[src/rtl/sys_ctrl_v2.sv]
// sys_ctrl_v2: decodes UART RX command frames into register-file writes/reads,
// ALU operations and TX FIFO pushes; multi-byte ALU results go out LSB first.
module sys_ctrl_v2 #(
  parameter int DATA_WIDTH     = 8,
  parameter int ADDR_WIDTH     = 4,
  parameter int ALU_OUT_WIDTH  = 16,
  parameter int ALU_FUN_WIDTH  = 4,
  parameter int TIMEOUT_CYCLES = 1024
) (
  input  logic                     CLK,
  input  logic                     RST,
  input  logic [DATA_WIDTH-1:0]    RX_P_DATA,
  input  logic                     RX_D_VLD,
  input  logic [ALU_OUT_WIDTH-1:0] ALU_OUT,
  input  logic                     OUT_Valid,
  input  logic [DATA_WIDTH-1:0]    RdData,
  input  logic                     RdData_Valid,
  input  logic                     FIFO_FULL,
  output logic [ALU_FUN_WIDTH-1:0] ALU_FUN,
  output logic                     EN,
  output logic                     CLK_EN,
  output logic [ADDR_WIDTH-1:0]    Address,
  output logic                     WrEn,
  output logic                     RdEn,
  output logic [DATA_WIDTH-1:0]    WrData,
  output logic [DATA_WIDTH-1:0]    TX_P_DATA,
  output logic                     W_INC,
  output logic                     clk_div_en,
  output logic                     FRAME_ERR
);

  localparam int NB       = (ALU_OUT_WIDTH + DATA_WIDTH - 1) / DATA_WIDTH;
  localparam int RW       = NB * DATA_WIDTH;
  localparam int KW       = (NB > 1) ? $clog2(NB) : 1;
  localparam int TW       = (TIMEOUT_CYCLES > 1) ? $clog2(TIMEOUT_CYCLES) : 1;
  localparam int TMO_LAST = (TIMEOUT_CYCLES > 0) ? TIMEOUT_CYCLES - 1 : 0;
  localparam bit TMO_EN   = (TIMEOUT_CYCLES > 0);

  localparam logic [DATA_WIDTH-1:0] CMD_WR      = DATA_WIDTH'(8'hAA);
  localparam logic [DATA_WIDTH-1:0] CMD_RD      = DATA_WIDTH'(8'hBB);
  localparam logic [DATA_WIDTH-1:0] CMD_ALU_OP  = DATA_WIDTH'(8'hCC);
  localparam logic [DATA_WIDTH-1:0] CMD_ALU_NOP = DATA_WIDTH'(8'hDD);
  localparam logic [ADDR_WIDTH-1:0] ADDR_OPA    = {ADDR_WIDTH{1'b0}};
  localparam logic [ADDR_WIDTH-1:0] ADDR_OPB    = ADDR_WIDTH'(1'b1);

  typedef enum logic [3:0] {
    S_IDLE     = 4'd0,
    S_WR_ADDR  = 4'd1,
    S_WR_DATA  = 4'd2,
    S_RD_ADDR  = 4'd3,
    S_RD_WAIT  = 4'd4,
    S_RD_PUSH  = 4'd5,
    S_ALU_A    = 4'd6,
    S_ALU_B    = 4'd7,
    S_ALU_FN   = 4'd8,
    S_ALU_WAIT = 4'd9,
    S_ALU_PUSH = 4'd10
  } state_t;

  state_t                   state_q;
  logic [ALU_FUN_WIDTH-1:0] alu_fun_q;
  logic                     en_q;
  logic                     clk_en_q;
  logic [ADDR_WIDTH-1:0]    addr_q;
  logic                     wr_en_q;
  logic                     rd_en_q;
  logic [DATA_WIDTH-1:0]    wr_data_q;
  logic [DATA_WIDTH-1:0]    tx_data_q;
  logic                     w_inc_q;
  logic                     clk_div_en_q;
  logic                     frame_err_q;
  logic [DATA_WIDTH-1:0]    rd_data_q;
  logic [RW-1:0]            res_q;
  logic [KW-1:0]            k_q;
  logic [TW-1:0]            tmo_q;

  logic timed_s;
  logic event_s;
  logic busy_s;
  logic tmo_hit_s;

  // Classify the current state: timed wait, its progress event, and busy (stray bytes dropped)
  always_comb begin
    timed_s   = 1'b0;
    event_s   = 1'b0;
    busy_s    = 1'b0;
    tmo_hit_s = 1'b0;
    case (state_q)
      S_WR_ADDR, S_WR_DATA, S_RD_ADDR, S_ALU_A, S_ALU_B, S_ALU_FN: begin
        timed_s = 1'b1;
        event_s = RX_D_VLD;
      end
      S_RD_WAIT: begin
        timed_s = 1'b1;
        event_s = RdData_Valid;
        busy_s  = 1'b1;
      end
      S_ALU_WAIT: begin
        timed_s = 1'b1;
        event_s = OUT_Valid;
        busy_s  = 1'b1;
      end
      S_RD_PUSH, S_ALU_PUSH: begin
        busy_s = 1'b1;
      end
      default: begin
        timed_s = 1'b0;
        busy_s  = 1'b0;
      end
    endcase
    if (TMO_EN && timed_s && !event_s && (tmo_q == TW'(TMO_LAST))) begin
      tmo_hit_s = 1'b1;
    end else begin
      tmo_hit_s = 1'b0;
    end
  end

  // Inter-byte idle counter; any state change or accepted event restarts it
  always_ff @(posedge CLK or negedge RST) begin
    if (!RST) begin
      tmo_q <= {TW{1'b0}};
    end else if (TMO_EN && timed_s && !event_s && !tmo_hit_s) begin
      tmo_q <= tmo_q + TW'(1'b1);
    end else begin
      tmo_q <= {TW{1'b0}};
    end
  end

  // Frame FSM with all outputs registered
  always_ff @(posedge CLK or negedge RST) begin
    if (!RST) begin
      state_q      <= S_IDLE;
      alu_fun_q    <= {ALU_FUN_WIDTH{1'b0}};
      en_q         <= 1'b0;
      clk_en_q     <= 1'b0;
      addr_q       <= {ADDR_WIDTH{1'b0}};
      wr_en_q      <= 1'b0;
      rd_en_q      <= 1'b0;
      wr_data_q    <= {DATA_WIDTH{1'b0}};
      tx_data_q    <= {DATA_WIDTH{1'b0}};
      w_inc_q      <= 1'b0;
      clk_div_en_q <= 1'b0;
      frame_err_q  <= 1'b0;
      rd_data_q    <= {DATA_WIDTH{1'b0}};
      res_q        <= {RW{1'b0}};
      k_q          <= {KW{1'b0}};
    end else begin
      en_q         <= 1'b0;
      wr_en_q      <= 1'b0;
      rd_en_q      <= 1'b0;
      w_inc_q      <= 1'b0;
      clk_div_en_q <= 1'b1;
      frame_err_q  <= (RX_D_VLD && busy_s) || tmo_hit_s;
      if (tmo_hit_s) begin
        state_q  <= S_IDLE;
        clk_en_q <= 1'b0;
      end else begin
        case (state_q)
          S_IDLE: begin
            if (RX_D_VLD) begin
              case (RX_P_DATA)
                CMD_WR:      state_q <= S_WR_ADDR;
                CMD_RD:      state_q <= S_RD_ADDR;
                CMD_ALU_OP:  state_q <= S_ALU_A;
                CMD_ALU_NOP: state_q <= S_ALU_FN;
                default:     frame_err_q <= 1'b1;
              endcase
            end
          end
          S_WR_ADDR: begin
            if (RX_D_VLD) begin
              addr_q  <= RX_P_DATA[ADDR_WIDTH-1:0];
              state_q <= S_WR_DATA;
            end
          end
          S_WR_DATA: begin
            if (RX_D_VLD) begin
              wr_en_q   <= 1'b1;
              wr_data_q <= RX_P_DATA;
              state_q   <= S_IDLE;
            end
          end
          S_RD_ADDR: begin
            if (RX_D_VLD) begin
              rd_en_q <= 1'b1;
              addr_q  <= RX_P_DATA[ADDR_WIDTH-1:0];
              state_q <= S_RD_WAIT;
            end
          end
          S_RD_WAIT: begin
            if (RdData_Valid) begin
              rd_data_q <= RdData;
              state_q   <= S_RD_PUSH;
            end
          end
          S_RD_PUSH: begin
            if (!FIFO_FULL) begin
              w_inc_q   <= 1'b1;
              tx_data_q <= rd_data_q;
              state_q   <= S_IDLE;
            end
          end
          S_ALU_A: begin
            if (RX_D_VLD) begin
              wr_en_q   <= 1'b1;
              addr_q    <= ADDR_OPA;
              wr_data_q <= RX_P_DATA;
              state_q   <= S_ALU_B;
            end
          end
          S_ALU_B: begin
            if (RX_D_VLD) begin
              wr_en_q   <= 1'b1;
              addr_q    <= ADDR_OPB;
              wr_data_q <= RX_P_DATA;
              state_q   <= S_ALU_FN;
            end
          end
          S_ALU_FN: begin
            if (RX_D_VLD) begin
              alu_fun_q <= RX_P_DATA[ALU_FUN_WIDTH-1:0];
              en_q      <= 1'b1;
              clk_en_q  <= 1'b1;
              state_q   <= S_ALU_WAIT;
            end
          end
          S_ALU_WAIT: begin
            if (OUT_Valid) begin
              res_q    <= RW'(ALU_OUT);
              clk_en_q <= 1'b0;
              k_q      <= {KW{1'b0}};
              state_q  <= S_ALU_PUSH;
            end
          end
          S_ALU_PUSH: begin
            // Result is shifted down so the next byte to send is always the low one
            if (!FIFO_FULL) begin
              w_inc_q   <= 1'b1;
              tx_data_q <= res_q[DATA_WIDTH-1:0];
              res_q     <= res_q >> DATA_WIDTH;
              if (k_q == KW'(NB - 1)) begin
                k_q     <= {KW{1'b0}};
                state_q <= S_IDLE;
              end else begin
                k_q <= k_q + KW'(1'b1);
              end
            end
          end
          default: begin
            state_q  <= S_IDLE;
            clk_en_q <= 1'b0;
          end
        endcase
      end
    end
  end

  assign ALU_FUN    = alu_fun_q;
  assign EN         = en_q;
  assign CLK_EN     = clk_en_q;
  assign Address    = addr_q;
  assign WrEn       = wr_en_q;
  assign RdEn       = rd_en_q;
  assign WrData     = wr_data_q;
  assign TX_P_DATA  = tx_data_q;
  assign W_INC      = w_inc_q;
  assign clk_div_en = clk_div_en_q;
  assign FRAME_ERR  = frame_err_q;

endmodule
[config.mk]
export PLATFORM = ihp-sg13g2
export DESIGN_NAME = sys_ctrl_v2
export DESIGN_NICKNAME = d
export VERILOG_FILES = /design/src/rtl/sys_ctrl_v2.sv
export SDC_FILE = /design/constraint.sdc
export NUM_CORES = 1
export LEC_CHECK = 0
export ABC_AREA = 1
export BUFFER_PORTS_ARGS = -buffer_cell sg13g2_buf_2
export CELL_PAD_IN_SITES_DETAIL_PLACEMENT = 1
export CELL_PAD_IN_SITES_GLOBAL_PLACEMENT = 2
export CORE_ASPECT_RATIO = 1.75
export CORE_MARGIN = 20
export CORE_UTILIZATION = 25
export DETAILED_ROUTE_END_ITERATION = 7
export PLACE_DENSITY = 0.59
export SYNTH_ARGS = -nofsm -noshare
export SYNTH_HDL_FRONTEND = slang
export SYNTH_SLANG_ARGS = --single-unit
[constraint.sdc]
create_clock -name CLK -period 1.55 [get_ports CLK]
set_clock_uncertainty 0.1 [all_clocks]
set_input_delay 0.0775 -clock CLK [delete_from_list [all_inputs] [get_ports CLK]]
set_output_delay 0.0775 -clock CLK [all_outputs]
set_load 0.01 [all_outputs]
==> reports/qor.yml, run 1 <==
worst_setup_path:
  criticalPathCategory: "reg -> reg"
  critPathLaunchType: "register"
  crit_buf_inv: 3
  arrival_ps: 1490
  crit_chain: "nor2_1 -> nand2_2 -> buf_1 -> inv_1 -> nand3_1 -> dlygate4sd3_1 -> o21ai_1"
  startpoint: "state_q[3]"
  cpPeakStageDelay_ps: 400
  cp_top_family: "buffers and inverters"
  r2r_start: "state_q[3]"
  setup.worst_path.end_class: "register"
  critical_path_required_ps: 1610
  cpMaxStageDelayCell: "dlygate4sd3_1"
  critPathMaxFanout: 5
finish:
  fin_area_sq_um: 8190
  drive_gt1_share_pct: 21.55
  insertedDiodeCount: 0
  nets: 559
  syn_to_final_growth_pct: 38.09
  layout_common_cells: "buf_2 (72), dfrbpq_1 (67), inv_1 (59)"
  layout.cells.most_common: "buf_2"
  instances_no_fill: 529
  final_core_util_pct: 35.19
clocking:
  root_buffer: "buf_8"
  cts_buffers: 17
  clkLatencyLatePin_ps: 290
  clock_sinks: 70
  clkTransAtPathRegs_ps: 30
  cts_buffer_depth: 2
  htreeDepth: 4
  cts_tree: "done"
pwr:
  ir_drop_uv: 10840
  p_leak_nw: 951.6
  power.density_nw_per_um2: 884.5
global_routing:
  grt_start_max_net_pins: 17
  overflow: 0
  grt_pass1_vias: 3088
  grt_pass1_wl_microns: 21230
  antenna_found_initial: 0
  track_usage_pct: 5.205
timing:
  period_needed_ps: 1435
  finalMaxSlewViolations: 0
  max-slew-margin-rel_pct: 86.30
  drv_fanout: 1
  max_freq_mhz: 697.1
  whs_ps: 20.59
  finalSetupViolCount: 0
  worstMarginPinSlew_ps: 343.5
  period_share_pct: 92.55
  fin_tns_setup_ps: 0
  finalHoldViolCount: 0
  rsz0062_at_grt: "false"
detailed_routing:
  drc: 0
  postRouteWirelength_microns: 13760
  antenna_left: 0
  first_pass_iters: 4
  vias: 2806
  post_drt_wl_per_cell_microns: 26.02
  dr_wl_metal4_microns: 120
  vias_per_cell: 5.304
  wl_metal2_microns: 8096
  routed-wl-metal3_microns: 5546
  first_iter_violations: 94
placement:
  place_area_sq_um: 6760
  port-buffer-count: 68
  gp_congestion: 0.5300
  place_hpwl_microns: 11050
  place_inst: 463
floorplanning:
  coreArea_sq_um: 23270
  dieArea_sq_um: 38130
  rows: 53
  die_w_microns: 156.4
  io_pins: 69
  start_util_pct: 25.49
  nWellTaps: 0
  die_height_microns: 243.8
yosys:
  syn_area_sq_um: 5931
  synth.net_count: 406
  ys_seq_area_share_pct: 57.82
  synth_top_area_cell: "dfrbpq_1"
  synth_top_cell_area_share_pct: 57.82
  yosysWarningCount: 1
  synth_cells: 368
  ys_ff_latch: 70
  ys_types: 25
  syn_avg_cell_area_sq_um: 16.12
  ys_top_cells_by_area: "dfrbpq_1 (58%), nand2_1 (7.2%), o21ai_1 (5.7%)"
outcome:
  violations: "fanout limit"
  status: "finished, violations left"
hold_path:
  min_path_type: "in -> reg"
  hp-start: "RdData_Valid"
job:
  maxCapViolations: 0
worst paths after layout:
| kind | slack [ps] | cells after the start | endpoint |
|---|---|---|---|
| worst max-delay path | 120 | 7 | Address[1] |
| worst min-delay path | 20 | 6 | tmo_q[7] |
| worst max register to register | 120 | 7 | Address[1] |
| worst min register to register | 190 | 1 | tmo_q[0] |
| max in group asynchronous | 950 | 3 | WrEn |
| min in group asynchronous | 80 | 2 | WrData[0] |
repair_timing:
item	4_1_cts	5_1_grt
hold buffers	36	0
setup endpoints to repair	0	17
gates resized for setup	0	6
setup buffers	0	3
endpoints found under the hold margin	43	0
registers in the layout (all words and copies together), names as in the netlist, 4 cells and up:
register / cells
TX_P_DATA: 8
res_q: 16
state_q: 4
Address: 4
tmo_q: 10
WrData: 8
rd_data_q: 8
ALU_FUN: 4
worst reg2reg max path, delay by kind of cell (launching register included):
| family | cells | stage delay (ps) |
|---|---|---|
| buf+inv | 3 | 590 |
| simple gates | 3 | 360 |
| flops | 1 | 210 |
| compound gates | 1 | 40 |
where the power goes:
part	internal (W)	switching (W)	total [W]
logic	0.000669	0.000793	0.00146
registers	0.00337	0.000201	0.00357
clock network	0.00156	0.000653	0.00222
synth_stat cells (all sizes together):
master / count
nor2: 50
nand2: 65
nor2b: 1
nand3: 14
mux2: 11
o21ai: 37
nand4: 8
buf: 12
and2: 2
a22oi: 2
tiehi: 1
inv: 51
dfrbpq: 70
a21oi: 29
or2: 1
nand2b: 2
nor3: 12
cell type report:
type	count	area, sq um
fillers	1688	15080
flip-flops and latches	70	3435
multi-input cells	234	2110
repair buffers	146	1550
clock buffers	17	749.3
inverters	51	284.9
clock inverters	10	54.43
tie cells	1	7.258
cells by family (layout without fill, tap and decap cells):
kind of cell / Yosys count / in the layout / share of synthesized area (%)
AND/OR/NAND/NOR: 155 / 155 / 21.47
flip-flops: 70 / 70 / 57.82
AO/OA/AOI/OAI: 68 / 68 / 10.55
buffers and inverters: 63 / 224 / 6.669
multiplexers: 11 / 11 / 3.365
other: 1 / 1 / 0.1224
metrics by stage:
| step | setup WS [ps] | power [W] |
|---|---|---|
| floorplan | 285.3 | 0.004390 |
| global placement | 108.0 | 0.004984 |
| detailed placement | 88.95 | 0.004999 |
| CTS | 30.99 | 0.007314 |
| global route | 11.99 | 0.007619 |
| finish | 115.5 | 0.007244 |
routing by layer:
metal	part of all wire, %	global-route usage (%)	vias up
Metal1	-	-	1554
Metal2	59	14.15	1238
Metal3	40	7.439	14
Metal4	0.87	0	0
Metal5	0	0	-
Note: power is estimated with default switching activity, not from simulation.
==> run 2, diff against run 1 <==
Settings changed: ABC_AREA 1 to 0, PLACE_DENSITY 0.59 to 0.55.
==> run 2 against run 1 <==
Effect of this change:
- the run still ends with fanout limit unresolved
- global-route usage fell by 0.11 points
- total power rose by 3.4%
- first-iteration DRC count fell by 27%
- via count fell by 3.9%
- register-to-register slack got worse by 30 ps
==> reports/qor.yml, run 2 <==
finish:
  largest_register_ffs: 16  # unchanged
  largestRegisters: "res_q x16, tmo_q x10"
  syn_to_final_growth_pct: 35.05
  fin_area_sq_um: 8243  # +0.64%
  insertedDiodeCount: 0  # unchanged
  instances_no_fill: 456  # -14%
  layout_common_cells: "buf_2 (74), dfrbpq_1 (68), mux2_1 (52)"
  nets: 486  # -13%
  final_core_util_pct: 34.99  # -0.21 points
  top_register: "res_q"
  drive_gt1_share_pct: 25.22  # +3.7 points
  layout.cells.most_common: "buf_2"
clocking:
  cts_buffers: 17  # unchanged
  clock_sinks: 70  # unchanged
  root_buffer: "buf_8"
  clkTransAtPathRegs_ps: 30  # about the same
  clkLatencyLatePin_ps: 290  # about the same
  htreeDepth: 4  # unchanged
  cts_tree: "done"
  cts_buffer_depth: 2  # unchanged
worst_setup_path:
  critPathLaunchType: "register"
  critPathMaxFanout: 7  # +2
  cpMaxStageDelayCell: "dfrbpq_1"
  worstRegToRegCells: 8  # +1
  crit_buf_inv: 2  # -1
  arrival_ps: 1530  # +40 ps
  criticalPathCategory: "reg -> reg"
  cp_top_family: "compound AO/OA/AOI/OAI gates"
  critical_path_required_ps: 1610  # about the same
  setup.worst_path.end_class: "register"
  cpPeakStageDelay_ps: 250  # -150 ps
  worst-path-stages: 8  # +1
  crit_chain: "buf_2 -> nand2b_1 -> a21oi_1 -> nor4_2 -> a22oi_1 -> buf_1 -> nand4_1 -> o21ai_1"
placement:
  place_area_sq_um: 6795  # +0.51%
  place_inst: 386  # -17%
  place_hpwl_microns: 10850  # -1.8%
  port-buffer-count: 68  # unchanged
  gp_congestion: 0.5091  # -3.9%
yosys:
  syn_area_sq_um: 6104  # +2.9%
  synth_top_area_cell: "dfrbpq_1"
  ys_types: 37  # +48%
  synth.most_common_cell: "dfrbpq_1"
  synth_ff_type: "dfrbpq_1"
  ys_seq_area_share_pct: 56.19  # -1.6 points
  ys_top_cells_by_area: "dfrbpq_1 (56%), mux2_1 (15%), a22oi_1 (3.0%)"
  synth_top_cell_area_share_pct: 56.19  # -1.6 points
  yosysWarningCount: 1  # unchanged
  ys_ff_latch: 70  # unchanged
  synth_common_cells: "dfrbpq_1 (70), mux2_1 (52), o21ai_1 (20)"
  syn_avg_cell_area_sq_um: 20.48  # +27%
  synth_cells: 298  # -19%
  synth.net_count: 336  # -17%
pwr:
  swShare_pct: 22.84  # +0.11 points
  p_clk_share_pct: 29.6  # -1.0 points
  p_int_w: 0.005776  # +3.2%
  pwr-share-comb_pct: 22.0  # +1.8 points
  power.density_nw_per_um2: 908.3  # +2.7%
  p_leak_nw: 988.1  # +3.8%
  p_sw_w: 0.001710  # +3.9%
  ir_drop_uv: 11540  # +6.4%
  p_seq_share_pct: 48.4  # -0.8 points
job:
  maxCapViolations: 0  # unchanged
hold_path:
  min_path_type: "in -> reg"
  holdPathStages: 3  # -3
timing:
  worstMarginPinSlew_ps: 252.9  # -90.59 ps
  finalSetupViolCount: 0  # unchanged
  whs_ps: 13.25  # -7.338 ps
  max_freq_mhz: 682.1  # -2.2%
  period_needed_ps: 1466  # +31.63 ps
  period_share_pct: 94.59  # +2.0 points
  drv_fanout: 1  # unchanged
  fin_tns_setup_ps: 0  # unchanged
  finalHoldViolCount: 0  # unchanged
  finalMaxSlewViolations: 0  # unchanged
  max-slew-margin-rel_pct: 89.91  # +3.6 points
global_routing:
  antenna_found_initial: 0  # unchanged
  grt.metal3_usage_pct: 8.221  # +0.78 points
  grt_start_max_net_pins: 17  # unchanged
  grt_pass1_wl_microns: 21550  # +1.5%
  track_usage_pct: 5.095  # -0.11 points
  metal4_usage_pct: 0  # unchanged
  metal2_usage_pct: 12.52  # -1.6 points
  overflow: 0  # unchanged
  grt_pass1_vias: 3028  # -1.9%
  grt-busiest-layer: "Metal2"
detailed_routing:
  drc: 0  # unchanged
  postRouteWirelength_microns: 14130  # +2.6%
  first_iter_violations: 69  # -27%
  vias: 2697  # -3.9%
  first_pass_iters: 4  # unchanged
  post_drt_wl_per_cell_microns: 30.98  # +19%
  antenna_left: 0  # unchanged
  vias_per_cell: 5.914  # +12%
floorplanning:
  start_util_pct: 25.91  # +0.42 points
  die_w_microns: 158.1  # +1.1%
  dieArea_sq_um: 39010  # +2.3%
  die_height_microns: 246.7  # +1.2%
  rows: 53  # unchanged
  nWellTaps: 0  # unchanged
  io_pins: 69  # unchanged
  coreArea_sq_um: 23560  # +1.2%
outcome:
  status: "finished, violations left"
  violations: "fanout limit"
-- run 2: cell types whose count changed in the layout (fill, tap and decap cells not counted), sizes merged, moves of 6 or more --
| cell | previous run | this run |
|---|---|---|
| nor3 | 12 | 2 |
| a22oi | 2 | 17 |
| a21oi | 29 | 9 |
| xnor2 | 0 | 6 |
| mux2 | 11 | 52 |
| nor2 | 50 | 20 |
| nand2 | 65 | 20 |
| nor2b | 1 | 7 |
| inv | 61 | 30 |
| o21ai | 37 | 20 |
-- run 2: worst paths after layout --
| check | end | startpoint | slack [ps] |
|---|---|---|---|
| min reg2reg | res_q[11] | res_q[11] | 200 |
| max in group asynchronous | k_q | RST | 580 |
| max | state_q[2] | state_q[0] | 80 |
| min | W_INC | FIFO_FULL | 10 |
| max reg2reg | state_q[2] | state_q[0] | 80 |
| min in group asynchronous | res_q[15] | RST | 310 |
-- run 2: routing by layer --
layer | vias up | routed length [microns]
Metal5 | - | 0
Metal4 | 0 | 278
Metal3 | 27 | 6487
Metal2 | 1264 | 7359
Metal1 | 1406 | -
-- run 2: tightest hold or removal path, stage by stage --
cell and delay (ps):
buf_2 70, nor2_1 60, buf_1 140
-- run 2: final cells by class --
class,count,area (sq um)
Clock buffer,17,749.3
Clock inverter,10,54.43
Fill cell,1604,15320
Inverter,20,116.1
Multi-Input combinational cell,194,2373
Sequential cell,70,3433
Tie cell,1,7.258
Timing Repair Buffer,144,1510
-- run 2: repair_timing --
item / in CTS / in global routing
hold buffers: 34 / 0
endpoints found under the setup margin: 0 / 4
setup buffers: 0 / 9
endpoints found under the hold margin: 41 / 0
resized for setup: 0 / 4
-- run 2: logic make-up after synthesis --
kind of cell	Yosys count	synth area share [%]
flip-flops	70	56.19
AND/OR/NAND/NOR	85	13.29
XOR/XNOR	9	2.141
AO/OA/AOI/OAI	48	7.898
buffers and inverters	33	4.905
other	1	0.1189
multiplexers	52	15.46
-- run 2: metrics by stage --
step / setup WS (ps) / power [W]
after global placement: 83.04 / 0.005177
after detailed placement: 81.65 / 0.005212
after floorplan: 290.0 / 0.004629
final: 83.85 / 0.007487
after global routing: -26.23 / 0.007855
after CTS: 62.86 / 0.007525
-- run 2: power by group through the flow --
stage / clock network, W / logic [W] / registers, W
after floorplan: 0 / 0.00101 / 0.00362
after global placement: 0 / 0.00154 / 0.00364
after detailed placement: 0 / 0.00157 / 0.00364
after CTS: 0.00227 / 0.00163 / 0.00363
after global routing: 0.00234 / 0.00183 / 0.00369
final: 0.00222 / 0.00165 / 0.00362
==> run 3, diff against run 2 <==
Settings changed: CORE_UTILIZATION 25 to 38, PLACE_DENSITY 0.55 to 0.79.
==> run 3 against run 2 <==
Effect of this change:
- wire length is 7.0% lower
- register-to-register slack improved by 30 ps
- sequential power barely moved
- worst setup slack improved by 32 ps
- die area is 28% lower
- count of clock-buffer cells in the layout is the same
- total power decreased by 0.86%
- combinational power fell by 2%
- via count down 0.89%
- highest routed layer unchanged
- sequential share of layout area is 0.24 points higher
- the run still ends with fanout limit unresolved
==> reports/qor.yml, run 3 (same netlist as run 2, synthesis figures left out) <==
placement:
  place_ws_ps: 126.1  # +44.49 ps
  place_area_sq_um: 6804  # +0.13%
  port-buffer-count: 68  # unchanged
  gp_congestion: 0.5154  # +1.2%
  place_hpwl_microns: 10010  # -7.8%
floorplanning:
  die_height_microns: 207.7  # -16%
  dieArea_sq_um: 28200  # -28%
  rows: 43  # -19%
  die_w_microns: 135.8  # -14%
  coreArea_sq_um: 15530  # -34%
  start_util_pct: 39.31  # +13 points
  io_pins: 69  # unchanged
  nWellTaps: 0  # unchanged
worst_setup_path:
  arrival_ps: 1500  # -30 ps
  critical_path_required_ps: 1610  # about the same
  r2r_start: "state_q[3]"
  rr_endpoint: "state_q[0]"
  criticalPathCategory: "reg -> reg"
  critPathLaunchType: "register"
  crit_end: "state_q[0]"
  worstRegToRegCells: 7  # -1
  cpMaxStageDelayCell: "or4_2"
  setup.worst_path.end_class: "register"
  cpPeakStageDelay_ps: 280  # +30 ps
  crit_chain: "buf_1 -> or4_2 -> nand2_1 -> nor4_2 -> a22oi_1 -> nand4_1 -> o21ai_1"
  r2r_slack_ps: 120  # +30 ps
  startpoint: "state_q[3]"
  critPathMaxFanout: 7  # unchanged
timing:
  period_share_pct: 92.50  # -2.1 points
  finalSetupViolCount: 0  # unchanged
  max_freq_mhz: 697.5  # +2.3%
  rsz0062_at_grt: "false"
  max-slew-margin-rel_pct: 89.27  # -0.64 points
  fin_tns_setup_ps: 0  # unchanged
  worstMarginPinSlew_ps: 268.9  # +16.02 ps
  period_needed_ps: 1434  # -32.39 ps
  drv_fanout: 1  # unchanged
  finalHoldViolCount: 0  # unchanged
  finalMaxSlewViolations: 0  # unchanged
  layout_setup_ws_ps: 116.2  # +32.39 ps
finish:
  final_core_util_pct: 52.73  # +18 points
  largest_register_ffs: 16  # unchanged
  layout_common_cells: "buf_2 (71), dfrbpq_1 (70), mux2_1 (52)"
  layout.cells.most_common: "buf_2"
  insertedDiodeCount: 0  # unchanged
  n_fill_cell: 991  # -38%
  fin_area_sq_um: 8187  # -0.68%
  drive_gt1_share_pct: 23.73  # -1.5 points
  largestRegisters: "res_q x16, tmo_q x10"
  top_register: "res_q"
  nets: 481  # -1.0%
  syn_to_final_growth_pct: 34.13
clocking:
  cts_buffers: 17  # unchanged
  clock_sinks: 70  # unchanged
  postCtsSetupBuffers: 0  # unchanged
  cts_buffer_depth: 2  # unchanged
  root_buffer: "buf_8"
  clkTransAtPathRegs_ps: 30  # about the same
  cts_tree: "done"
  htreeDepth: 4  # unchanged
  clkLatencyLatePin_ps: 300  # about the same
global_routing:
  grt_start_max_net_pins: 17  # unchanged
  antenna_found_initial: 0  # unchanged
  overflow: 0  # unchanged
  grt_pass1_vias: 2907  # -4.0%
  track_usage_pct: 6.837  # +1.7 points
  grt_pass1_wl_microns: 20470  # -5.0%
outcome:
  violations: "fanout limit"
  status: "finished, violations left"
hold_path:
  min_path_type: "in -> reg"
job:
  maxCapViolations: 0  # unchanged
detailed_routing:
  postRouteWirelength_microns: 13140  # -7.0%
  routed-wl-metal3_microns: 5161  # -20%
  top_layer_used: "Metal4"
  vias: 2673  # -0.89%
  post_drt_wl_per_cell_microns: 29.14  # -5.9%
  first_iter_violations: 142  # +110%
  first_pass_iters: 4  # unchanged
  vias_per_cell: 5.927  # +0.21%
  dr_wl_metal4_microns: 155  # -44%
  antenna_left: 0  # unchanged
  wl_metal2_microns: 7825  # +6.3%
  drc: 0  # unchanged
pwr:
  power.density_nw_per_um2: 906.7  # -0.18%
  p_leak_nw: 486.1  # -51%
  ir_drop_uv: 12100  # +4.8%
[run 3: cell types whose count changed in the layout (fill, tap and decap cells not counted), moves of 2 or more]
| cell | change |
|---|---|
| buf_2 | -3 |
| buf_4 | -2 |
| dfrbpq_1 | +2 |
| dfrbpq_2 | -2 |
[run 3: how the worst min path moves through the flow]
stage | startpoint | end | slack, ps | cells after the start
final | OUT_Valid | k_q | 110 | 4
after global routing | OUT_Valid | k_q | 120 | 4
after CTS | OUT_Valid | k_q | 90 | 4
after detailed placement | RdData[2] | rd_data_q[2] | 170 | 2
after global placement | RdData[4] | rd_data_q[4] | 170 | 2
after floorplan | RST | ALU_FUN[0] | 70 | 0
[run 3: final cells by class]
class / count / area [sq um] / share of cell area (%)
Multi-Input combinational cell: 194 / 2368 / 28.92
Clock inverter: 10 / 54.43 / 0.6649
Timing Repair Buffer: 139 / 1462 / 17.86
Tie cell: 1 / 7.258 / 0.08865
Clock buffer: 17 / 749.3 / 9.153
Inverter: 20 / 116.1 / 1.418
Sequential cell: 70 / 3429 / 41.89
[run 3: repair_timing]
action,in CTS,in global routing
endpoints found under the setup margin,0,4
gates resized for setup,0,2
hold buffers,35,0
hold endpoints to repair,43,0
[run 3: per-layer routing]
| metal | vias up | track usage [%] |
|---|---|---|
| Metal3 | 24 | 9.255 |
| Metal1 | 1401 | - |
| Metal4 | 0 | 0.1328 |
| Metal5 | - | 0 |
| Metal2 | 1248 | 19.10 |
[run 3: metrics by stage]
step | hold WS, ps | total power (W) | instances
global placement | 170.7 | 0.005135 | 389
global route | 121.7 | 0.007781 | 451
CTS | 90.51 | 0.007474 | 451
floorplan | 74.51 | 0.004629 | 298
detailed placement | 171.1 | 0.005192 | 389
finish | 108.3 | 0.007423 | 451
[run 3: worst max-delay path, delay by kind of cell (launching register included)]
kind / cells / cell delay, ps
simple gates: 4 / 570
compound gates: 2 / 260
buf+inv: 1 / 150
flops: 1 / 230
[run 3: power breakdown]
| group | switching [W] | internal [W] |
|---|---|---|
| combinational | 0.000785 | 0.000826 |
| clock | 0.000633 | 0.00156 |
| sequential | 0.000256 | 0.00336 |
